<file path="config.mk">
export PLATFORM = ihp-sg13g2
export DESIGN_NAME = bit_serializer
export DESIGN_NICKNAME = d
export VERILOG_FILES = /design/src/rtl/bit_serializer_pkg.sv /design/src/rtl/bit_serializer.sv
export SDC_FILE = /design/constraint.sdc
export NUM_CORES = 1
export LEC_CHECK = 0
export BUFFER_PORTS_ARGS = -buffer_cell sg13g2_buf_2
export CELL_PAD_IN_SITES_DETAIL_PLACEMENT = 0
export CELL_PAD_IN_SITES_GLOBAL_PLACEMENT = 1
export CORE_MARGIN = 30
export CORE_UTILIZATION = 45
export DETAILED_ROUTE_END_ITERATION = 8
export GPL_ROUTABILITY_DRIVEN = 0
export GPL_TIMING_DRIVEN = 1
export PLACE_DENSITY_LB_ADDON = 0.08
export SETUP_SLACK_MARGIN = 0.05
export SYNTH_ARGS = -nofsm -noshare
export SYNTH_HDL_FRONTEND = slang
export SYNTH_SLANG_ARGS = --single-unit
</file>
<file path="constraint.sdc">
create_clock -name clk -period 2.26 [get_ports clk]
set_input_delay 0.339 -clock clk [delete_from_list [all_inputs] [get_ports clk]]
set_output_delay 0.339 -clock clk [all_outputs]
set_load 0.03 [all_outputs]
</file>
<file path="src/rtl/bit_serializer_pkg.sv">
// Shared definitions for the parallel-to-serial front end of the sequence detector.
package bit_serializer_pkg;

    typedef enum logic {
        ST_IDLE  = 1'b0,
        ST_SHIFT = 1'b1
    } state_e;

    localparam logic IDLE_BIT_DEFAULT = 1'b0;

endpackage

</file>
<file path="src/rtl/bit_serializer.sv">
// Serializes variable-length parallel words MSB-first onto w, with a one-entry
// holding register so back-to-back words stream without a bubble.
module bit_serializer
    import bit_serializer_pkg::*;
#(
    parameter int unsigned WIDTH    = 8,
    parameter logic        IDLE_BIT = IDLE_BIT_DEFAULT
) (
    input  logic                       clk,
    input  logic                       Reset,
    input  logic [WIDTH-1:0]           din,
    input  logic [$clog2(WIDTH)-1:0]   len,
    input  logic                       din_valid,
    output logic                       din_ready,
    input  logic                       w_en,
    output logic                       w,
    output logic                       w_valid,
    output logic                       busy
);

    localparam int unsigned LW = $clog2(WIDTH);

    state_e            state_q, state_d;
    logic [WIDTH-1:0]  shift_q, shift_d;
    logic [LW-1:0]     cnt_q, cnt_d;
    logic [WIDTH-1:0]  hold_data_q, hold_data_d;
    logic [LW-1:0]     hold_len_q, hold_len_d;
    logic              hold_full_q, hold_full_d;
    logic              w_q, w_d;
    logic              w_valid_q, w_valid_d;
    logic              busy_q, busy_d;
    logic              accept_c;
    logic              last_adv_c;

    // Left-justify so bit 'len' lands in the MSB; bits above len fall off the top.
    function automatic logic [WIDTH-1:0] align_msb(input logic [WIDTH-1:0] d,
                                                   input logic [LW-1:0]    l);
        logic [LW-1:0] l_eff;
        l_eff = (32'(l) > WIDTH - 1) ? LW'(WIDTH - 1) : l;
        return d << (LW'(WIDTH - 1) - l_eff);
    endfunction

    assign accept_c   = din_valid & ~hold_full_q;
    assign last_adv_c = (state_q == ST_SHIFT) & w_en & (cnt_q == '0);

    always_ff @(posedge clk or posedge Reset) begin
        if (Reset) begin
            state_q     <= ST_IDLE;
            shift_q     <= '0;
            cnt_q       <= '0;
            hold_data_q <= '0;
            hold_len_q  <= '0;
            hold_full_q <= 1'b0;
            w_q         <= IDLE_BIT;
            w_valid_q   <= 1'b0;
            busy_q      <= 1'b0;
        end else begin
            state_q     <= state_d;
            shift_q     <= shift_d;
            cnt_q       <= cnt_d;
            hold_data_q <= hold_data_d;
            hold_len_q  <= hold_len_d;
            hold_full_q <= hold_full_d;
            w_q         <= w_d;
            w_valid_q   <= w_valid_d;
            busy_q      <= busy_d;
        end
    end

    always_comb begin
        state_d     = state_q;
        shift_d     = shift_q;
        cnt_d       = cnt_q;
        hold_data_d = hold_data_q;
        hold_len_d  = hold_len_q;
        hold_full_d = hold_full_q;

        unique case (state_q)
            ST_IDLE: begin
                if (accept_c) begin
                    shift_d = align_msb(din, len);
                    cnt_d   = len;
                    state_d = ST_SHIFT;
                end
            end
            ST_SHIFT: begin
                if (last_adv_c) begin
                    // Held word has priority; an accept cannot coincide with a full hold.
                    if (hold_full_q) begin
                        shift_d     = align_msb(hold_data_q, hold_len_q);
                        cnt_d       = hold_len_q;
                        hold_full_d = 1'b0;
                    end else if (accept_c) begin
                        shift_d = align_msb(din, len);
                        cnt_d   = len;
                    end else begin
                        state_d = ST_IDLE;
                    end
                end else begin
                    if (w_en) begin
                        shift_d = shift_q << 1;
                        cnt_d   = cnt_q - LW'(1);
                    end
                    if (accept_c) begin
                        hold_data_d = din;
                        hold_len_d  = len;
                        hold_full_d = 1'b1;
                    end
                end
            end
            default: state_d = ST_IDLE;
        endcase

        w_valid_d = (state_d == ST_SHIFT);
        w_d       = w_valid_d ? shift_d[WIDTH-1] : IDLE_BIT;
        busy_d    = w_valid_d | hold_full_d;
    end

    assign din_ready = ~hold_full_q;
    assign w         = w_q;
    assign w_valid   = w_valid_q;
    assign busy      = busy_q;

endmodule
</file>
==> results.sh, run 1 <==
export IMPL_grt_usage=0.0433
export IMPL_required_ns=2.35
export IMPL_holdWs_ns=0.323
export IMPL_synth_top_cell_by_area="dfrbpq_1"
export IMPL_holdPathStages=2
export IMPL_hold_path_class="flip-flop to flip-flop"
export IMPL_period_share=0.579
export IMPL_outcome="finished, final reports clean"
export IMPL_antenna_found_initial=0
export IMPL_worstSetupPathType="flip-flop to flip-flop"
export IMPL_setup_viol=0
export IMPL_yosys_warnings=1
export IMPL_portBuffers=18
export IMPL_routed_wl_um=6320
export IMPL_synth_seq_area_share=0.410
export IMPL_final_net_count=219
export IMPL_worst_slew_pin_slew_ns=0.308
export IMPL_fp_dieH_um=143
export IMPL_htreeDepth=2
export IMPL_drt_iter0_drc=119
export IMPL_irDropWorstVdd_v=0.00391
export IMPL_skew_ns=0.00688
export IMPL_p_per_area_mw_per_mm2=577
export IMPL_ys_seq_elements=26
export IMPL_ys_types=31
export IMPL_areaGrowthSynthToFinish_pct=8.65
export IMPL_fmax_mhz=764
export IMPL_grt_ovfl_total=0
export IMPL_synth_area_top_cells="dfrbpq_1 (41%), mux2_1 (13%), mux4_1 (9.8%), o21ai_1 (7.0%), nand3_1 (3.2%)"
export IMPL_syn_area_mm2=0.00310
export IMPL_place_hpwl_um=5160
export IMPL_design_area_mm2=0.00337
export IMPL_well_tap_count=0
export IMPL_clock_root_buffer="buf_4"
export IMPL_n_antenna_cell=0
export IMPL_synthCells=174
export IMPL_layout_drive_gt1_share=0.157
export IMPL_grt_pass1_vias=1506
export IMPL_start_kind="flip-flop"
export IMPL_io_pins=19
export IMPL_grt_max_degree=9
export IMPL_relSlewSlack=0.877
export IMPL_clk_path_buf_depth=2
export IMPL_via_per_inst=6.94
export IMPL_rows=21
export IMPL_fillerInstances=381
export IMPL_multi_input_area_mm2=0.00169
export IMPL_drc=0
export IMPL_endpoint_kind="flip-flop"
export IMPL_cts_hold_buffers=0
export IMPL_firstDrtPassIters=4
export IMPL_min_period_ns=1.31
export IMPL_dpl_cell_area_mm2=0.00329
export IMPL_die_area_mm2=0.0205
export IMPL_syn_avg_cell_area_um2=17.8
export IMPL_drv_fanout=0
export IMPL_clkSlewWorstSetupHoldPaths_ns=0.05
export IMPL_cts_resized=0
export IMPL_core_area_mm2=0.00655
export IMPL_r2r_cells=6
export IMPL_clkSinkCount=26
export IMPL_setup_tns_ns=0
export IMPL_cts_buffers=5
export IMPL_cp_arrival_ns=1.39
export IMPL_post_route_util=0.515
export IMPL_die_width_um=143
export IMPL_grt_setup_unrepaired="false"
export IMPL_initial_core_util=0.474
export IMPL_hold_viol_final=0
export IMPL_cap_violations=0
export IMPL_total_power_w=0.00195
export IMPL_grt_pass1_wl_um=9830
export IMPL_cts_setup_buffers=0
export IMPL_vias=1415
export IMPL_insertion_delay_ns=0.20
export IMPL_maxSlewViolCount=0
export IMPL_synth_fp_nets=189
export IMPL_power_leakage_nw=215
export IMPL_synth_top_cell_area_share=0.410
export IMPL_avgRoutedWirePerCell_um=31.0
export IMPL_ff_latch_area_mm2=0.00127
export IMPL_cp_max_fo=8
export IMPL_antenna_left=0
export IMPL_cts_tree="done"
## through the flow
step	std cells	setup slack (ns)
after floorplan	174	1.11
after global placement	197	0.852
after detailed placement	197	0.864
after CTS	204	0.952
after global routing	204	0.858
final	204	0.952
## cells in the final DEF, fill, tap and decap left out
master    count
nand2_1       7
buf_4         5
inv_1        13
dfrbpq_1     26
nor4_2        1
nand4_1       3
and2_1        4
and3_1        2
nand2b_2      1
buf_1        14
buf_2        18
mux2_1       23
nand3_1      11
or3_2         2
nor2_1        6
a22oi_1       8
nor2b_1       1
nand2b_1      6
or2_1         1
a21o_1        3
xor2_1        1
nor4_1        1
a21oi_2       2
a21oi_1       4
mux4_1        8
o21ai_1      24
a221oi_1      3
nor2b_2       1
nor3_1        2
or3_1         1
or2_2         2
## logic make-up (layout without fill, tap and decap cells)
group | count (synthesis) | after routing | share of synthesized area
and+or+nand+nor | 52 | 52 | 0.162
AOI/OAI and AO/OA | 44 | 44 | 0.145
muxes | 31 | 31 | 0.233
DFF | 26 | 26 | 0.410
buffers and inverters | 20 | 50 | 0.0450
xor gates and xnor gates | 1 | 1 | 0.00468
## sequential cells by signal, indices dropped and copies added, names as in the netlist
register and cells:
hold_data_q 8, shift_q 8, cnt_q 3, hold_len_q 3
busy 1, hold_full_q 1, w 1, w_valid 1
## synth_stat cells
library cell / count
dfrbpq_1: 26
o21ai_1: 24
mux2_1: 23
inv_1: 11
nand3_1: 11
a22oi_1: 8
mux4_1: 8
nand2_1: 7
nand2b_1: 6
nor2_1: 6
a21oi_1: 4
and2_1: 4
buf_1: 4
buf_2: 4
a21o_1: 3
a221oi_1: 3
nand4_1: 3
a21oi_2: 2
and3_1: 2
nor3_1: 2
or2_2: 2
or3_2: 2
buf_4: 1
nand2b_2: 1
nor2b_1: 1
nor2b_2: 1
nor4_1: 1
nor4_2: 1
or2_1: 1
or3_1: 1
xor2_1: 1
## critical path, cell delays in order, from the launching register on
cell and delay [ns]:
dfrbpq_1 0.22, buf_1 0.25, mux2_1 0.23, mux2_1 0.14, mux2_1 0.14, a221oi_1 0.15
o21ai_1 0.08
## per-layer routing
metal,wire length (µm),GRT usage,share of wire
Metal2,3250,0.102,0.51
Metal3,2930,0.0739,0.46
Metal4,143,0,0.023
Metal5,0,0,0
## cell type report
cell class	count	share of cell area
inverters	11	0.0178
repair buffers	32	0.0785
clock buffers	5	0.0215
multi-input cells	128	0.501
clock inverters	2	0.00323
flip-flops and latches	26	0.378
## worst paths after layout
check	from	to	slack (ns)
min in group asynchronous	Reset	shift_q[2]$_DFFE_PP0P_	0.52
max in group asynchronous	Reset	cnt_q[0]$_DFFE_PP0P_	1.27
min	shift_q[3]$_DFFE_PP0P_	shift_q[4]$_DFFE_PP0P_	0.32
min reg2reg	shift_q[3]$_DFFE_PP0P_	shift_q[4]$_DFFE_PP0P_	0.32
max	hold_len_q[1]$_DFFE_PP0P_	shift_q[6]$_DFFE_PP0P_	0.95
max reg2reg	hold_len_q[1]$_DFFE_PP0P_	shift_q[6]$_DFFE_PP0P_	0.95
## power by group
group          switching, W  internal (W)
Combinational      0.000353      0.000381
Clock              0.000103     0.0000846
Sequential         0.000134      0.000890
Note: power is estimated with default switching activity, not from simulation.
==> inputs of run 2 (changes only) <==
Clock period 2.26 ns to 1.36 ns, I/O delays scaled along.
==> run 2 against run 1 <==
  * Die area is the same
  * Non-clock buffer count grew 3
  * Critical path depth is the same
  * Core utilization grew 0.42 points
  * Sequential power grew 70%
  * Total power grew 69%
  * Via count grew 2.1%
  * Final cell count grew 1.5%
  * Critical path type unchanged
  * Largest cell class unchanged
  * Highest routed layer unchanged
==> results.sh, run 2 (synthesis gave the netlist of run 1 again) <==
export IMPL_outcome="finished, final reports clean"
export IMPL_worstSetupPathType="flip-flop to flip-flop"
export IMPL_critPathBufInv=1
export IMPL_cts_tree="done"
export IMPL_drt_iter0_drc=125
export IMPL_endpoint_kind="flip-flop"
export IMPL_portBuffers=18
export IMPL_wl_metal2_um=3290
export IMPL_min_period_ns=1.18
export IMPL_core_area_mm2=0.00655
export IMPL_maxSlewViolCount=0
export IMPL_grt_setup_unrepaired="false"
export IMPL_crit_chain="or2_2, or3_2, a21oi_2, buf_2, o21ai_1, nand3_1"
export IMPL_cts_setup_buffers=0
export IMPL_cp_max_fo=8
export IMPL_place_hpwl_um=5180
export IMPL_cp_top_family="simple AND/OR/NAND/NOR gates"
export IMPL_antenna_found_initial=0
export IMPL_cts_buffers=5
export IMPL_htreeDepth=2
export IMPL_fmax_mhz=846
export IMPL_fillerInstances=378
export IMPL_cap_violations=0
export IMPL_relSlewSlack=0.877
export IMPL_grt_max_degree=9
export IMPL_layout_commonest_cell="dfrbpq_1"
export IMPL_rows=21
export IMPL_crit_end="shift_q[1]$_DFFE_PP0P_"
export IMPL_setup_tns_ns=0
export IMPL_mostFrequentLayoutCells="dfrbpq_1 (26), o21ai_1 (24), mux2_1 (23), buf_2 (21), buf_1 (14)"
export IMPL_firstDrtPassIters=4
export IMPL_insertion_delay_ns=0.20
export IMPL_via_per_inst=6.98
export IMPL_crit_cells=6
export IMPL_clk_path_buf_depth=2
export IMPL_wl_metal4_um=171
export IMPL_grt_ovfl_total=0
export IMPL_drc=0
export IMPL_drv_fanout=0
export IMPL_period_share=0.869
export IMPL_setup_viol=0
export IMPL_clkSinkCount=26
export IMPL_worst_slew_pin_slew_ns=0.308
export IMPL_cts_hold_buffers=0
export IMPL_r2r_cells=6
export IMPL_clkSlewWorstSetupHoldPaths_ns=0.06
export IMPL_vias=1445
export IMPL_routed_wl_um=6470
export IMPL_min_from="din[7]"
export IMPL_reg_largest_list="hold_data_q x8, shift_q x8"
export IMPL_die_area_mm2=0.0205
export IMPL_p_per_area_mw_per_mm2=964
export IMPL_fp_dieH_um=143
export IMPL_avgRoutedWirePerCell_um=31.2
export IMPL_die_width_um=143
export IMPL_clock_root_buffer="buf_4"
export IMPL_wl_metal3_um=3000
export IMPL_initial_core_util=0.474
export IMPL_crit_slowest_cell="dfrbpq_1"
export IMPL_final_net_count=222
export IMPL_irDropWorstVdd_v=0.00323
export IMPL_start_kind="flip-flop"
export IMPL_rr_startpoint="cnt_q[0]$_DFFE_PP0P_"
export IMPL_n_antenna_cell=0
export IMPL_antenna_left=0
export IMPL_startpoint="cnt_q[0]$_DFFE_PP0P_"
export IMPL_grt_pass1_vias=1513
export IMPL_r2r_end="shift_q[1]$_DFFE_PP0P_"
export IMPL_cts_resized=0
export IMPL_cpPeakStageDelay_ns=0.23
export IMPL_areaGrowthSynthToFinish_pct=9.53
export IMPL_well_tap_count=0
export IMPL_grt_pass1_wl_um=9930
export IMPL_post_route_util=0.519
export IMPL_hold_path_class="input port to flip-flop"
export IMPL_hold_viol_final=0
export IMPL_rrSetupSlack_ns=0.18
export IMPL_skew_ns=0.0129
export IMPL_io_pins=19
export IMPL_power_leakage_nw=212
export IMPL_layout_drive_gt1_share=0.169
export IMPL_required_ns=1.44
export IMPL_grt_usage=0.0433
export IMPL_cp_arrival_ns=1.26
[run 2: cell count changes in the layout (fill, tap and decap cells not counted)]
cell,before,now
buf_2,18,21
[run 2: power breakdown]
part	switching, W	internal (W)
combinational	0.000592	0.000645
sequential	0.000251	0.00148
clock	0.000172	0.000141
[run 2: area by class of cell]
type / instances / area (µm²) / area share
Clock inverter: 2 / 10.9 / 0.00320
Timing Repair Buffer: 35 / 292 / 0.0859
Sequential cell: 26 / 1270 / 0.375
Clock buffer: 5 / 72.6 / 0.0213
Inverter: 11 / 59.9 / 0.0176
Multi-Input combinational cell: 128 / 1690 / 0.497
[run 2: worst reg2reg max path: stages, from the launching register on]
cell and delay (ns):
dfrbpq_1 0.23, or2_2 0.20, or3_2 0.23, a21oi_2 0.11, buf_2 0.15, o21ai_1 0.08
nand3_1 0.05
[run 2: per-stage QoR]
step                hold slack, ns  power [W]  cell area [µm²]  worst slack, ns  instances
floorplan                    0.288    0.00261             3100            0.304        174
global placement             0.313    0.00294             3320            0.187        200
detailed placement           0.319    0.00296             3320            0.186        200
CTS                          0.207    0.00327             3400            0.180        207
global route                 0.203    0.00342             3400            0.131        207
finish                       0.213    0.00328             3400            0.178        207
[run 2: metal layers]
| layer | global-route usage | share of wire | up-vias |
|---|---|---|---|
| Metal1 | - | - | 739 |
| Metal2 | 0.104 | 0.51 | 674 |
| Metal3 | 0.0729 | 0.46 | 32 |
| Metal4 | 0.000226 | 0.026 | 0 |
| Metal5 | 0 | 0 | - |
[run 2: worst min-delay path by stage]
stage	end	slack [ns]	cells after the start
finish	hold_data_q[7]$_DFFE_PP0P_	0.21	2
global route	hold_data_q[7]$_DFFE_PP0P_	0.20	2
CTS	hold_data_q[7]$_DFFE_PP0P_	0.21	2
detailed placement	hold_data_q[7]$_DFFE_PP0P_	0.32	1
global placement	hold_data_q[7]$_DFFE_PP0P_	0.31	1
floorplan	shift_q[4]$_DFFE_PP0P_	0.29	2
==> inputs of run 3 (changes only) <==
Settings changed: MAX_ROUTING_LAYER set to Metal4.
==> run 3 against run 2 <==
  * Flip-flop and latch count unchanged
  * Clock skew down 0.0042 ns
  * Non-clock buffer count unchanged
  * Critical path depth down 1
  * Routed wire length down 0.31%
  * Sequential share of layout area unchanged
  * Total power down 0.28%
  * Register-to-register slack about the same
  * Combinational power about the same
  * Cell area unchanged
  * Core utilization unchanged
  * Hold slack about the same
==> results.sh, run 3 (synthesis gave the netlist of run 1 again) <==
export IMPL_cts_hold_buffers=0
export IMPL_layout_drive_gt1_share=0.169
export IMPL_grt_util_metal2=0.104
export IMPL_period_share=0.861
export IMPL_core_area_mm2=0.00655
export IMPL_drc=0
export IMPL_busiest_layer="Metal2"
export IMPL_cts_tree="done"
export IMPL_clk_path_buf_depth=2
export IMPL_grt_pass1_vias=1516
export IMPL_via_per_inst=7.08
export IMPL_required_ns=1.43
export IMPL_portBuffers=18
export IMPL_routed_wl_um=6450
export IMPL_outcome="finished, final reports clean"
export IMPL_fp_dieH_um=143
export IMPL_clkSinkCount=26
export IMPL_drt_iter0_drc=113
export IMPL_antenna_found_initial=0
export IMPL_cp_arrival_ns=1.24
export IMPL_finalNonFillerCells=207
export IMPL_areaGrowthSynthToFinish_pct=9.53
export IMPL_final_net_count=222
export IMPL_p_per_area_mw_per_mm2=962
export IMPL_relSlewSlack=0.873
export IMPL_dp_cells=200
export IMPL_grt_setup_unrepaired="false"
export IMPL_mostFrequentLayoutCells="dfrbpq_1 (26), o21ai_1 (24), mux2_1 (23), buf_2 (21), buf_1 (14)"
export IMPL_io_pins=19
export IMPL_cp_max_fo=8
export IMPL_cts_buffers=5
export IMPL_htreeDepth=2
export IMPL_insertion_delay_ns=0.20
export IMPL_setup_tns_ns=0
export IMPL_drv_fanout=0
export IMPL_setup_viol=0
export IMPL_grt_pass1_wl_um=9980
export IMPL_maxSlewViolCount=0
export IMPL_irDropWorstVdd_v=0.00320
export IMPL_clkSlewWorstSetupHoldPaths_ns=0.05
export IMPL_grt_usage=0.0602
export IMPL_firstDrtPassIters=4
export IMPL_power_leakage_nw=212
export IMPL_clock_root_buffer="buf_4"
export IMPL_well_tap_count=0
export IMPL_worstSetupPathType="flip-flop to flip-flop"
export IMPL_hold_viol_final=0
export IMPL_vias=1466
export IMPL_antenna_left=0
export IMPL_layout_commonest_cell="dfrbpq_1"
export IMPL_start_kind="flip-flop"
export IMPL_reg_largest_list="hold_data_q x8, shift_q x8"
export IMPL_n_antenna_cell=0
export IMPL_grt_util_metal4=0.000226
export IMPL_place_hpwl_um=5180
export IMPL_cts_setup_buffers=0
export IMPL_worst_slew_pin_slew_ns=0.319
export IMPL_fmax_mhz=854
export IMPL_min_period_ns=1.17
export IMPL_endpoint_kind="flip-flop"
export IMPL_skew_ns=0.00868
export IMPL_rows=21
export IMPL_grt_max_degree=9
export IMPL_cap_violations=0
export IMPL_hold_path_class="input port to flip-flop"
export IMPL_die_area_mm2=0.0205
export IMPL_initial_core_util=0.474
export IMPL_cts_resized=0
export IMPL_die_width_um=143
export IMPL_grt_ovfl_total=0
export IMPL_grtUsagemetal3=0.0729
export IMPL_avgRoutedWirePerCell_um=31.1
==> run 3: cell counts in the layout (fill, tap and decap cells not counted) <==
Identical to the previous run, type by type.
==> run 3: cell type report <==
class	count	area (µm²)
clock buffer	5	72.6
inverter	11	59.9
fill	378	3150
timing repair buffer	35	292
sequential	26	1270
clock inverter	2	10.9
multi-input combinational	128	1690
==> run 3: metrics by stage <==
step	area (µm²)	setup slack [ns]	util	power (W)	hold slack, ns
6_report	3400	0.189	0.519	0.00327	0.213
3_5_place_dp	3320	0.186	0.506	0.00296	0.319
2_1_floorplan	3100	0.304	-	0.00261	0.288
4_1_cts	3400	0.180	0.519	0.00327	0.207
5_1_grt	3400	0.133	0.519	0.00342	0.203
3_3_place_gp	3320	0.187	0.506	0.00294	0.313
==> run 3: per-layer routing <==
metal	part of all wire	routed length [µm]
Metal2	0.51	3290
Metal4	0.031	201
Metal5	0	0
Metal3	0.46	2960
==> run 3: worst max-delay path, cell delays in order, from the launching register on <==
cell and delay (ns):
dfrbpq_1 0.33, mux2_1 0.22, mux2_1 0.14, mux2_1 0.15
a22oi_1 0.12, a21oi_1 0.09
==> run 3: power breakdown <==
part	switching [W]	internal (W)
sequential	0.000251	0.00148
clock	0.000169	0.000141
combinational	0.000586	0.000645
==> run 3: path summary, 6_finish.rpt <==
| kind | from | to | slack, ns | cells after the start |
|---|---|---|---|---|
| max in group asynchronous | Reset | hold_data_q[5]$_DFFE_PP0P_ | 0.67 | 3 |
| worst max-delay path | hold_len_q[1]$_DFFE_PP0P_ | w$_DFF_PP0_ | 0.19 | 5 |
| min in group asynchronous | Reset | hold_data_q[0]$_DFFE_PP0P_ | 0.39 | 2 |
| worst min-delay path | din[7] | hold_data_q[7]$_DFFE_PP0P_ | 0.21 | 2 |
| worst max register to register | hold_len_q[1]$_DFFE_PP0P_ | w$_DFF_PP0_ | 0.19 | 5 |
| worst min register to register | hold_data_q[7]$_DFFE_PP0P_ | hold_data_q[7]$_DFFE_PP0P_ | 0.33 | 1 |
